==> src/rtl/dmem_port_arbiter.sv <==
// Two-port arbiter in front of the synchronous data memory.
// Optional burst lock is compiled in when DMEM_ARB_LOCK_EN is defined.
module dmem_port_arbiter #(
  parameter int AW         = 16,
  parameter int DW         = 16,
  parameter int FIXED_PRI  = 0,
  parameter int STARVE_LIM = 4
) (
  input  logic          clk,
  input  logic          reset,
  input  logic          req0,
  input  logic          req1,
  input  logic          we0,
  input  logic          we1,
  input  logic [AW-1:0] addr0,
  input  logic [AW-1:0] addr1,
  input  logic [DW-1:0] wdata0,
  input  logic [DW-1:0] wdata1,
  input  logic          lock0,
  input  logic          lock1,
  output logic          gnt0,
  output logic          gnt1,
  output logic          rvalid0,
  output logic          rvalid1,
  output logic [DW-1:0] rdata0,
  output logic [DW-1:0] rdata1,
  output logic          mem_en,
  output logic          mem_we,
  output logic [AW-1:0] mem_addr,
  output logic [DW-1:0] mem_wdata,
  input  logic [DW-1:0] mem_rdata
);

  localparam int SW = $clog2(STARVE_LIM + 1);

  typedef enum logic [2:0] {
    S_IDLE,
    S_GNT0,
    S_GNT1,
    S_LOCK0,
    S_LOCK1
  } state_t;

  state_t        state;
  logic          rr_last;
  logic [SW-1:0] starve_cnt;
  logic [3:0]    lock_cnt;

  logic p1_v, p1_port;
  logic p2_v, p2_port;

  logic el0, el1;
  logic lk0, lk1;
  logic hold0, hold1;
  logic pick1;
  logic win0, win1;
  logic ld;

  always_comb begin
    lk0   = 1'b0;
    lk1   = 1'b0;
    hold0 = 1'b0;
    hold1 = 1'b0;
`ifdef DMEM_ARB_LOCK_EN
    lk0   = lock0;
    lk1   = lock1;
    hold0 = (state == S_LOCK0) && req0 && lock0
            && (lock_cnt < 4'd8);
    hold1 = (state == S_LOCK1) && req1 && lock1
            && (lock_cnt < 4'd8);
`endif
    el0   = req0 && !gnt0;
    el1   = req1 && !gnt1;
    // pick1 decides a tie between two eligible requests
    pick1 = (FIXED_PRI != 0)
            ? (starve_cnt == SW'(STARVE_LIM))
            : !rr_last;
    win0  = hold0 || (!hold1 && el0 && !(el1 && pick1));
    win1  = hold1 || (!hold0 && el1 && !(el0 && !pick1));
    ld    = win0 ? !we0 : (win1 && !we1);
  end

`ifndef DMEM_ARB_LOCK_EN
  logic unused_lock;
  assign unused_lock = ^{lock0, lock1, state, lock_cnt};
`endif

  always_ff @(posedge clk) begin
    if (!reset) begin
      state      <= S_IDLE;
      rr_last    <= 1'b1;
      starve_cnt <= '0;
      lock_cnt   <= '0;
      gnt0       <= 1'b0;
      gnt1       <= 1'b0;
      mem_en     <= 1'b0;
      mem_we     <= 1'b0;
      mem_addr   <= '0;
      mem_wdata  <= '0;
      p1_v       <= 1'b0;
      p1_port    <= 1'b0;
      p2_v       <= 1'b0;
      p2_port    <= 1'b0;
      rvalid0    <= 1'b0;
      rvalid1    <= 1'b0;
      rdata0     <= '0;
      rdata1     <= '0;
    end else begin
      gnt0   <= win0;
      gnt1   <= win1;
      mem_en <= win0 | win1;
      mem_we <= win0 ? we0 : (win1 & we1);
      if (win0) begin
        mem_addr  <= addr0;
        mem_wdata <= wdata0;
      end else if (win1) begin
        mem_addr  <= addr1;
        mem_wdata <= wdata1;
      end
      if (win0 | win1)
        rr_last <= win1;

      if (win1 || !req1)
        starve_cnt <= '0;
      else if (el1 && starve_cnt != SW'(STARVE_LIM))
        starve_cnt <= starve_cnt + SW'(1);

      unique case (1'b1)
        hold0 | hold1: begin
          lock_cnt <= lock_cnt + 4'd1;
        end
        win0 & ~hold0: begin
          state    <= lk0 ? S_LOCK0 : S_GNT0;
          lock_cnt <= 4'd1;
        end
        win1 & ~hold1: begin
          state    <= lk1 ? S_LOCK1 : S_GNT1;
          lock_cnt <= 4'd1;
        end
        default: begin
          state    <= S_IDLE;
          lock_cnt <= '0;
        end
      endcase

      // load return pipe: grant edge, memory sample edge, capture edge
      p1_v    <= ld;
      p1_port <= win1;
      p2_v    <= p1_v;
      p2_port <= p1_port;
      rvalid0 <= p2_v & ~p2_port;
      rvalid1 <= p2_v & p2_port;
      if (p2_v & ~p2_port)
        rdata0 <= mem_rdata;
      if (p2_v & p2_port)
        rdata1 <= mem_rdata;
    end
  end

endmodule

==> config.mk <==
export PLATFORM = ihp-sg13g2
export DESIGN_NAME = dmem_port_arbiter
export DESIGN_NICKNAME = d
export VERILOG_FILES = /design/src/rtl/dmem_port_arbiter.sv
export SDC_FILE = /design/constraint.sdc
export NUM_CORES = 1
export LEC_CHECK = 0
export BUFFER_PORTS_ARGS = -buffer_cell sg13g2_buf_4
export CAP_MARGIN = 20
export CORE_ASPECT_RATIO = 0.6
export CORE_MARGIN = 20
export CORE_UTILIZATION = 45
export DETAILED_ROUTE_END_ITERATION = 10
export GPL_TIMING_DRIVEN = 0
export PLACE_DENSITY = 0.78
export SYNTH_ARGS = -nofsm -noshare
export SYNTH_HDL_FRONTEND = slang
export SYNTH_SLANG_ARGS = --single-unit
==> constraint.sdc <==
create_clock -name clk -period 0.9 [get_ports clk]
set_input_delay 0.225 -clock clk [delete_from_list [all_inputs] [get_ports clk]]
set_output_delay 0.225 -clock clk [all_outputs]
set_load 0.02 [all_outputs]
==> impl_metrics.csv, run 1 <==
group,metric,value,unit
outcome,outcome,"finished with violations",
clock_tree,clk_latency,0.29,ns
setup_path,reg2reg_slack,-0.21,ns
global_route,use_metal2,26.09,%
routing,antenna_left,0,
global_route,grt_overflow,0,
setup_path,critical_path_class,"flop to flop",
power,leakage,297.4,nW
logic_synthesis,ys_warn_count,1,
global_route,grt.metal3_usage,15.82,%
layout,drive_gt1_share,38.61,%
logic_synthesis,synth_area,0.006563,sq mm
routing,drc,0,
timing,min_period,1.107,ns
die,num_io_pins,158,
layout,antenna_cells,0,
clock_tree,root_buffer,"buf_8",
setup_path,cp-startpoint,"gnt1",
setup_path,crit_fanout,8,
timing,final.setup.tns,-5.066,ns
global_route,metal4_usage,0,%
global_route,grt_max_degree,17,
global_route,antenna_found_initial,0,
flow_run,drv_cap,0,
layout,most-common-layout-cells,"buf_4 (156), tiehi (74), dfrbpq_1 (70), nand4_1 (64), buf_1 (49)",
die,die_h,133.5,microns
setup_path,worstRegToRegCells,8,
setup_path,rr_endpoint,"mem_addr[14]",
setup_path,crit_end,"mem_addr[14]",
setup_path,critPathRequiredTime,1.07,ns
timing,clock_skew,0.002824,ns
timing,final.setup.worst_slack,-0.2071,ns
timing,worst_pin_slew,0.2110,ns
global_route,grtUsageTotal,10.14,%
die,nWellTaps,0,
die,start_util,46.51,%
clock_tree,cts_made_buffers,17,
timing,relSlewSlack,91.58,%
routing,avgViaCountPerCell,5.707,
logic_synthesis,syn_inst,347,
clock_tree,holdBufCountCts,0,
setup_path,path_common_cell,"buf_16",
timing,hold_viol,0,
layout,postLayoutCellArea,0.01174,sq mm
timing,fanout_violations,1,
routing,wire_per_inst,31.53,microns
die,die_area,0.02616,sq mm
clock_tree,htreeDepth,4,
logic_synthesis,syn_avg_cell_area,18.91,sq um
setup_path,cp_slowest_cell,"dfrbpq_2",
placed_design,dpl.hpwl,14740,microns
setup_path,startpoint_type,"flop",
setup_path,slowest_delay,0.20,ns
logic_synthesis,ys_ff_latch,74,
timing,timing.final.crit_share,123.0,%
timing,drv_slew,0,
setup_path,cpLargestDelayFamily,"simple AND/OR/NAND/NOR gates",
logic_synthesis,ys_types,23,
placed_design,place.gp.congestion,0.5779,
layout,final_nets,752,
min_path,min_path_type,"primary input to flop",
logic_synthesis,yosysTopAreaCell,"dfrbpq_1",
min_path,hp-start,"mem_rdata[3]",
global_route,top_usage_layer,"Metal2",
global_route,grt_pass1_vias,3896,
routing,dr.pass1.iters,5,
routing,drt-initial-drc-count,309,
clock_tree,cts_tree,"done",
placed_design,postPlaceCellArea,0.009571,sq mm
global_route,grt_pass1_wl,29290,microns
clock_tree,path_clk_slew,0.03,ns
die,die_w,195.9,microns
power,ir_drop,0.02492,V
routing,vias,3858,
timing,rsz0062_at_grt,"yes",
layout,fill_cells,459,
setup_path,r2r-start,"gnt1",
logic_synthesis,yosysSeqAreaShare,55.24,%
timing,fmax,0.9032,GHz
die,core,0.01411,sq mm
logic_synthesis,synth_top_area_share,55.24,%
die,rows,24,
routing,wl,21320,microns
clock_tree,clkSinkCount,74,
setup_path,arrival,1.28,ns
clock_tree,cts_buffer_depth,2,
power,p_per_area,869.6,mW/mm^2
layout,mostFrequentLayoutCell,"buf_4",
outcome,failed_checks,"max-fanout violations, negative setup slack",
placed_design,io_buffers,154,
setup_path,cp.depth,8,
timing,whs,0.1098,ns
timing,setup_viol,49,
setup_path,critPathCaptureType,"flop",
layout,area_delta_synth_final,78.82,%
setup_path,path_cells,"nand2b_2, buf_1, nand2_2, buf_16, buf_16, buf_16, nand4_1, nand3_1",
logic_synthesis,netlist_top_cells_area,"dfrbpq_1 (55%), nand4_1 (11%), buf_8 (6.8%), nand3_1 (6.6%), nand2_1 (5.5%)",
setup_path,critPathBufInv,4,
==> layer usage <==
| layer | wire length, microns | part of all wire (%) |
|---|---|---|
| Metal3 | 8939 | 42 |
| Metal2 | 11390 | 53 |
| Metal4 | 953 | 4.5 |
| Metal5 | 34 | 0.16 |
==> logic make-up after synthesis <==
group | synth area share [%]
other | 0.1106
multiplexers | 4.424
buffers and inverters | 9.428
AND/OR/NAND/NOR | 27.51
flip-flops | 55.24
AO/OA/AOI/OAI | 3.289
==> synth_stat cells <==
| library cell | n |
|---|---|
| buf_1 | 7 |
| nand2b_2 | 2 |
| a22oi_1 | 1 |
| nor3_2 | 1 |
| nor2b_1 | 1 |
| inv_2 | 1 |
| nand4_1 | 64 |
| and2_1 | 19 |
| buf_2 | 7 |
| nor2_1 | 6 |
| nand2_1 | 50 |
| a21oi_2 | 1 |
| nor2b_2 | 1 |
| o21ai_1 | 2 |
| nand3_1 | 48 |
| tiehi | 1 |
| mux2_1 | 16 |
| a21oi_1 | 19 |
| buf_4 | 3 |
| nand2b_1 | 3 |
| dfrbpq_1 | 74 |
| buf_8 | 19 |
| inv_1 | 1 |
==> where the power goes <==
group          switching, mW  internal, mW
sequential            0.0728          4.68
combinational          0.608         0.864
clock                   1.20          2.78
total                   1.88          8.32
==> worst min-delay path by stage <==
| stage | endpoint | slack [ns] | depth (start not counted) |
|---|---|---|---|
| 3_3_place_gp | p2_v | 0.25 | 1 |
| 5_1_grt | mem_addr[5] | 0.1 | 3 |
| 4_1_cts | rdata1[1] | 0.09 | 3 |
| 2_1_floorplan | p2_v | 0.25 | 1 |
| 6_report | rdata1[3] | 0.11 | 3 |
| 3_5_place_dp | p2_v | 0.25 | 1 |
==> state kept, by name, indices dropped and copies added (netlist names), 16 cells and up <==
register / flops
mem_addr: 16
mem_wdata: 16
rdata0: 16
rdata1: 16
==> area by class of cell <==
type	instances	area (sq um)	share of cell area, %
tie cells	74	537.1	4.576
repair buffers	229	3663	31.22
clock buffers	25	807.4	6.880
flip-flops and latches	74	3632	30.95
multi-input cells	234	2366	20.16
plain buffers	32	684.0	5.829
clock inverters	6	32.66	0.2783
inverters	2	12.70	0.1082
==> stage by stage <==
step / total power [mW] / setup WS, ns / util (%) / cells
final: 10.21 / -0.2071 / 83.18 / 676
after global routing: 10.46 / -0.2386 / 83.18 / 676
after CTS: 10.12 / -0.1484 / 80.97 / 662
after detailed placement: 5.865 / -0.5634 / 67.84 / 607
after global placement: 5.800 / -0.1741 / 66.14 / 574
after floorplan: 5.281 / -0.009655 / - / 420
==> what timing repair did <==
action	4_1_cts	5_1_grt
endpoints found under the setup margin	72	60
setup buffers	27	22
gates resized for setup	105	30
pin swaps	59	24
==> worst register-to-register path: stages, from the launching register on <==
cell and delay [ns]:
dfrbpq_2 0.20, nand2b_2 0.12, buf_1 0.09, nand2_2 0.07, buf_16 0.10, buf_16 0.07
buf_16 0.07, nand4_1 0.18, nand3_1 0.09
Power figures use the tool's default switching activity.
==> inputs of run 2 (changes only) <==
--- a/config.mk
+++ b/config.mk
@@ -16,3 +16,4 @@
 export SYNTH_ARGS = -nofsm -noshare
 export SYNTH_HDL_FRONTEND = slang
 export SYNTH_SLANG_ARGS = --single-unit
+export TNS_END_PERCENT = 20
==> run 2 against run 1 <==
The flow still finishes with violations (max-fanout violations, negative setup slack). Maximum frequency rose by 9.1%. Combinational power fell by 11%. Via count fell by 8.0%. Total power fell by 2.0%. Die area did not move. Sequential power barely moved. Worst setup slack improved by 0.093 ns. Register-to-register slack improved by 0.09 ns. Non-clock buffer count fell by 20. Critical path depth fell by 1. Flip-flop and latch count did not move. Largest power group unchanged.
==> impl_metrics.csv, run 2 (synthesized netlist as in run 1, its figures left out) <==
group,metric,value,unit
outcome,outcome,"finished with violations",
outcome,failed_checks,"max-fanout violations, negative setup slack",
timing,fmax,0.9858,GHz
global_route,grt_pass1_vias,3881,
clock_tree,path_clk_slew,0.03,ns
clock_tree,clkSinkCount,74,
timing,relSlewSlack,90.99,%
clock_tree,holdBufCountCts,0,
timing,fanout_violations,1,
clock_tree,htreeDepth,4,
min_path,min_path_cells,3,
layout,final_nets,732,
global_route,antenna_found_initial,0,
setup_path,critical_path_class,"flop to flop",
routing,dr.pass1.iters,4,
die,start_util,46.51,%
global_route,grt_pass1_wl,28810,microns
timing,rsz0062_at_grt,"yes",
routing,route.metal3.wl,8748,microns
setup_path,worstRegToRegCells,7,
routing,drt-initial-drc-count,125,
setup_path,cp-startpoint,"gnt1",
power,leakage,313.2,nW
power,p_per_area,900.3,mW/mm^2
placed_design,dpl_worst_slack,-0.5886,ns
setup_path,rr_endpoint,"mem_addr[2]",
setup_path,r2r-start,"gnt1",
die,die_area,0.02616,sq mm
setup_path,crit_fanout,8,
setup_path,startpoint_type,"flop",
timing,clock_skew,0.006944,ns
clock_tree,clk_latency,0.29,ns
clock_tree,cts_made_buffers,17,
global_route,grtUsageTotal,9.772,%
die,core,0.01411,sq mm
routing,avgViaCountPerCell,5.409,
global_route,grt_overflow,0,
clock_tree,root_buffer,"buf_8",
setup_path,critPathRequiredTime,1.07,ns
layout,mostFrequentLayoutCell,"buf_4",
timing,hold_viol,0,
layout,stdcell_count,656,
die,num_io_pins,158,
die,die_h,133.5,microns
min_path,min_path_type,"primary input to flop",
routing,wl,18700,microns
flow_run,drv_cap,0,
routing,drc,0,
layout,drive_gt1_share,36.59,%
timing,worst_pin_slew,0.2260,ns
min_path,hp-start,"mem_rdata[4]",
setup_path,arrival,1.18,ns
placed_design,io_buffers,154,
timing,min_period,1.014,ns
layout,most-common-layout-cells,"buf_4 (158), tiehi (74), dfrbpq_1 (70), nand4_1 (64)",
layout,antenna_cells,0,
routing,antenna_left,0,
layout,area_delta_synth_final,69.34,%
die,die_w,195.9,microns
placed_design,dpl.hpwl,14780,microns
routing,wire_per_inst,28.51,microns
clock_tree,cts_buffer_depth,2,
timing,final.setup.worst_slack,-0.1144,ns
setup_path,critPathCaptureType,"flop",
global_route,grt_max_degree,17,
min_path,holdPathEnd,"rdata1[4]",
timing,setup_viol,43,
timing,drv_slew,0,
setup_path,reg2reg_slack,-0.11,ns
routing,wl_metal4,196,microns
routing,wl_metal2,9757,microns
placed_design,place.gp.congestion,0.5729,
clock_tree,cts_tree,"done",
routing,top_layer_used,"Metal4",
die,rows,24,
die,nWellTaps,0,
power,ir_drop,0.01075,V
placed_design,placedCellCount,607,
timing,timing.final.crit_share,112.7,%
layout,postLayoutCoreUtil,78.77,%
routing,vias,3548,
## run 2: layout make-up
| cell class | count | area (sq um) |
|---|---|---|
| Buffer | 34 | 633.2 |
| Clock buffer | 25 | 807.4 |
| Clock inverter | 6 | 32.66 |
| Fill cell | 539 | 2996 |
| Inverter | 2 | 12.70 |
| Multi-Input combinational cell | 234 | 2324 |
| Sequential cell | 74 | 3632 |
| Tie cell | 74 | 537.1 |
| Timing Repair Buffer | 207 | 3133 |
## run 2: metal layers
layer   vias up  global-route usage [%]
Metal5        -                       0
Metal4        0                       0
Metal3       54                   16.20
Metal2     1655                   23.85
Metal1     1839                       -
## run 2: power by group
group	internal (mW)	total, mW	switching (mW)
Combinational	0.750	1.31	0.556
Clock	2.78	3.95	1.18
Sequential	4.68	4.75	0.0677
## run 2: worst max-delay path by stage
stage	slack, ns	to
CTS	-0.13	mem_addr[7]
detailed placement	-0.59	mem_addr[7]
finish	-0.11	mem_addr[2]
global placement	-0.16	mem_wdata[11]
floorplan	-0.01	mem_wdata[10]
global route	-0.18	mem_addr[2]
## run 2: worst max-delay path, stage by stage (launching register included)
cell and delay, ns:
dfrbpq_2 0.19, nand2b_2 0.13, o21ai_1 0.11, buf_4 0.15
buf_8 0.09, buf_16 0.07, nand4_1 0.10, nand3_1 0.06
## run 2: stage by stage
step           total power [mW]  area, sq um  setup TNS (ns)  hold slack (ns)
2_1_floorplan             5.284         7096         -0.1890           0.2490
3_3_place_gp              5.803         9331          -5.470           0.2525
3_5_place_dp              5.868         9571          -25.92           0.2701
4_1_cts                   10.01        11030          -3.552          0.08714
5_1_grt                   10.27        11110          -5.550          0.09717
6_report                  10.00        11110          -3.412           0.1137
## run 2: timing repair
action / CTS / global route
setup endpoints to repair: 68 / 62
pin swaps: 69 / 5
setup buffers: 18 / 2
gates resized for setup: 69 / 10
==> inputs of run 3 (changes only) <==
--- a/config.mk
+++ b/config.mk
@@ -5,12 +5,12 @@
 export SDC_FILE = /design/constraint.sdc
 export NUM_CORES = 1
 export LEC_CHECK = 0
-export BUFFER_PORTS_ARGS = -buffer_cell sg13g2_buf_4
 export CAP_MARGIN = 20
 export CORE_ASPECT_RATIO = 0.6
 export CORE_MARGIN = 20
-export CORE_UTILIZATION = 45
+export CORE_UTILIZATION = 56
 export DETAILED_ROUTE_END_ITERATION = 10
+export DONT_BUFFER_PORTS = 1
 export GPL_TIMING_DRIVEN = 0
 export PLACE_DENSITY = 0.78
 export SYNTH_ARGS = -nofsm -noshare
==> constraint.sdc (replaced) <==
create_clock -name clk -period 0.9 [get_ports clk]
set_input_delay 0.225 -clock clk [delete_from_list [all_inputs] [get_ports clk]]
set_output_delay 0.225 -clock clk [all_outputs]
set_load 0.005 [all_outputs]
==> run 3 against run 2 <==
The flow still finishes with violations (max-fanout violations, negative setup slack). Largest cell class is now flip-flops and latches. Non-clock buffer count fell by 153. Critical path type unchanged. Cell count fell by 25%. Utilization rose by 1.9 points. Die area fell by 15%.
==> impl_metrics.csv, run 3 (synthesized netlist as in run 1, its figures left out) <==
group,metric,value,unit
outcome,outcome,"finished with violations",
outcome,failed_checks,"max-fanout violations, negative setup slack",
timing,fanout_violations,1,
setup_path,critPathCaptureType,"flop",
die,core,0.01105,sq mm
routing,wl,16970,microns
setup_path,slowest_delay,0.21,ns
routing,wl_metal2,8640,microns
clock_tree,htreeDepth,4,
layout,postLayoutCellArea,0.008912,sq mm
setup_path,critPathRequiredTime,1.06,ns
setup_path,arrival,1.21,ns
power,p_per_area,1054,mW/mm^2
clock_tree,cts_made_buffers,17,
layout,final_nets,579,
global_route,grt_overflow,0,
global_route,grtUsageTotal,10.28,%
layout,mostFrequentLayoutCell,"tiehi",
routing,route.metal3.wl,7679,microns
die,die_w,179.8,microns
power,switching_share,17.01,%
routing,dr.pass1.iters,4,
setup_path,critPathBufInv,3,
layout,area_delta_synth_final,35.80,%
routing,wl_metal4,643,microns
power,clkPwrFrac,40.6,%
die,num_io_pins,158,
die,die_area,0.02226,sq mm
timing,rsz0062_at_grt,"yes",
routing,drt-initial-drc-count,142,
timing,setup_viol,50,
setup_path,path_cells,"nand2b_2, o21ai_1, buf_4, buf_8, buf_16, nand4_1, nand3_1",
placed_design,dpl.hpwl,12620,microns
die,nWellTaps,0,
timing,fmax,0.9525,GHz
timing,final.setup.worst_slack,-0.1499,ns
timing,timing.final.crit_share,116.7,%
clock_tree,root_buffer,"buf_8",
timing,drv_slew,0,
timing,clock_skew,0.007376,ns
routing,wire_per_inst,34.28,microns
power,ir_drop,0.01337,V
layout,antenna_cells,0,
power,intPower,7.798,mW
layout,drive_gt1_share,18.38,%
placed_design,postPlaceCellArea,0.007332,sq mm
global_route,grt_max_degree,17,
clock_tree,cts_tree,"done",
routing,top_layer_used,"Metal5",
die,die_h,123.9,microns
timing,worst_pin_slew,0.2283,ns
timing,relSlewSlack,90.90,%
power,seqPwrFrac,50.8,%
global_route,grt_pass1_wl,25090,microns
routing,vias,3105,
routing,antenna_left,0,
global_route,antenna_found_initial,0,
power,power_frac_comb,8.5,%
clock_tree,clk_latency,0.30,ns
setup_path,cpLargestDelayFamily,"simple AND/OR/NAND/NOR gates",
setup_path,reg2reg_slack,-0.15,ns
global_route,grt_pass1_vias,3212,
placed_design,io_buffers,0,
timing,min_period,1.050,ns
setup_path,critical_path_class,"flop to flop",
setup_path,startpoint_type,"flop",
die,rows,21,
power,leakage,225.0,nW
flow_run,drv_cap,0,
die,start_util,59.39,%
timing,hold_viol,0,
power,total_power,9.396,mW
setup_path,crit_fanout,8,
clock_tree,clkSinkCount,74,
layout,most-common-layout-cells,"tiehi (74), dfrbpq_1 (72), nand4_1 (64), nand2_1 (48), nand3_1 (48)",
placed_design,place.gp.congestion,0.5690,
routing,avgViaCountPerCell,6.273,
min_path,min_path_type,"primary input to flop",
power,power.switching,1.598,mW
clock_tree,cts_buffer_depth,2,
setup_path,cp_slowest_cell,"dfrbpq_2",
routing,drc,0,
clock_tree,path_clk_slew,0.03,ns
run 3: cell count changes in the layout (fill, tap and decap cells not counted), moves of 2 or more:
cell | before | now
buf_8 | 37 | 35
dfrbpq_1 | 70 | 72
dfrbpq_2 | 4 | 2
buf_2 | 9 | 15
buf_4 | 158 | 3
buf_16 | 23 | 26
buf_1 | 39 | 26
run 3: timing repair:
item	CTS	global route
hold buffers	0	0
setup endpoints to repair	68	65
resized for setup	84	7
pin swaps	80	22
setup buffers	18	1
run 3: through the flow:
stage,setup slack [ns],std cells,utilization [%],TNS (ns),hold WS [ns]
floorplan,0.008524,420,-,0,0.2490
global placement,-0.1239,420,64.19,-4.097,0.2514
detailed placement,-0.5431,453,66.35,-25.26,0.2542
CTS,-0.1499,494,80.15,-4.645,0.02206
global route,-0.1857,495,80.66,-6.668,0.01470
finish,-0.1499,495,80.66,-4.972,0.03889
run 3: power by group through the flow:
| stage | registers (mW) | clock network (mW) | logic, mW |
|---|---|---|---|
| after floorplan | 4.76 | 0 | 0.425 |
| after global placement | 4.81 | 0 | 0.500 |
| after CTS | 4.78 | 3.85 | 0.761 |
| after global routing | 4.79 | 4.00 | 0.855 |
| final | 4.78 | 3.82 | 0.803 |
| after detailed placement | 4.82 | 0 | 0.553 |
run 3: layer usage:
metal   GRT usage (%)  vias to the layer above
Metal1              -                     1518
Metal2          24.99                     1459
Metal3          16.65                      126
Metal4         0.2993                        2
Metal5              0                        -
run 3: layout make-up:
cell class                 instances  area, sq um
buffer                            36        669.5
clock buffer                      17        749.3
clock inverter                     6        32.66
fill                             388         2137
inverter                           2        12.70
multi-input combinational        234         2328
sequential                        74         3629
tie                               74        537.1
timing repair buffer              52        954.4
run 3: worst reg2reg max path, stage by stage (launching register included):
cell and delay [ns]:
dfrbpq_2 0.21, nand2b_2 0.14, o21ai_1 0.10, buf_4 0.14
buf_8 0.09, buf_16 0.07, nand4_1 0.09, nand3_1 0.09
run 3: worst paths after layout:
path              depth (start not counted)           end          start
setup / recovery                          7  mem_wdata[2]           gnt1
hold / removal                            2    rdata1[15]  mem_rdata[15]
setup reg to reg                          7  mem_wdata[2]           gnt1
hold reg to reg                           1          p2_v           p1_v
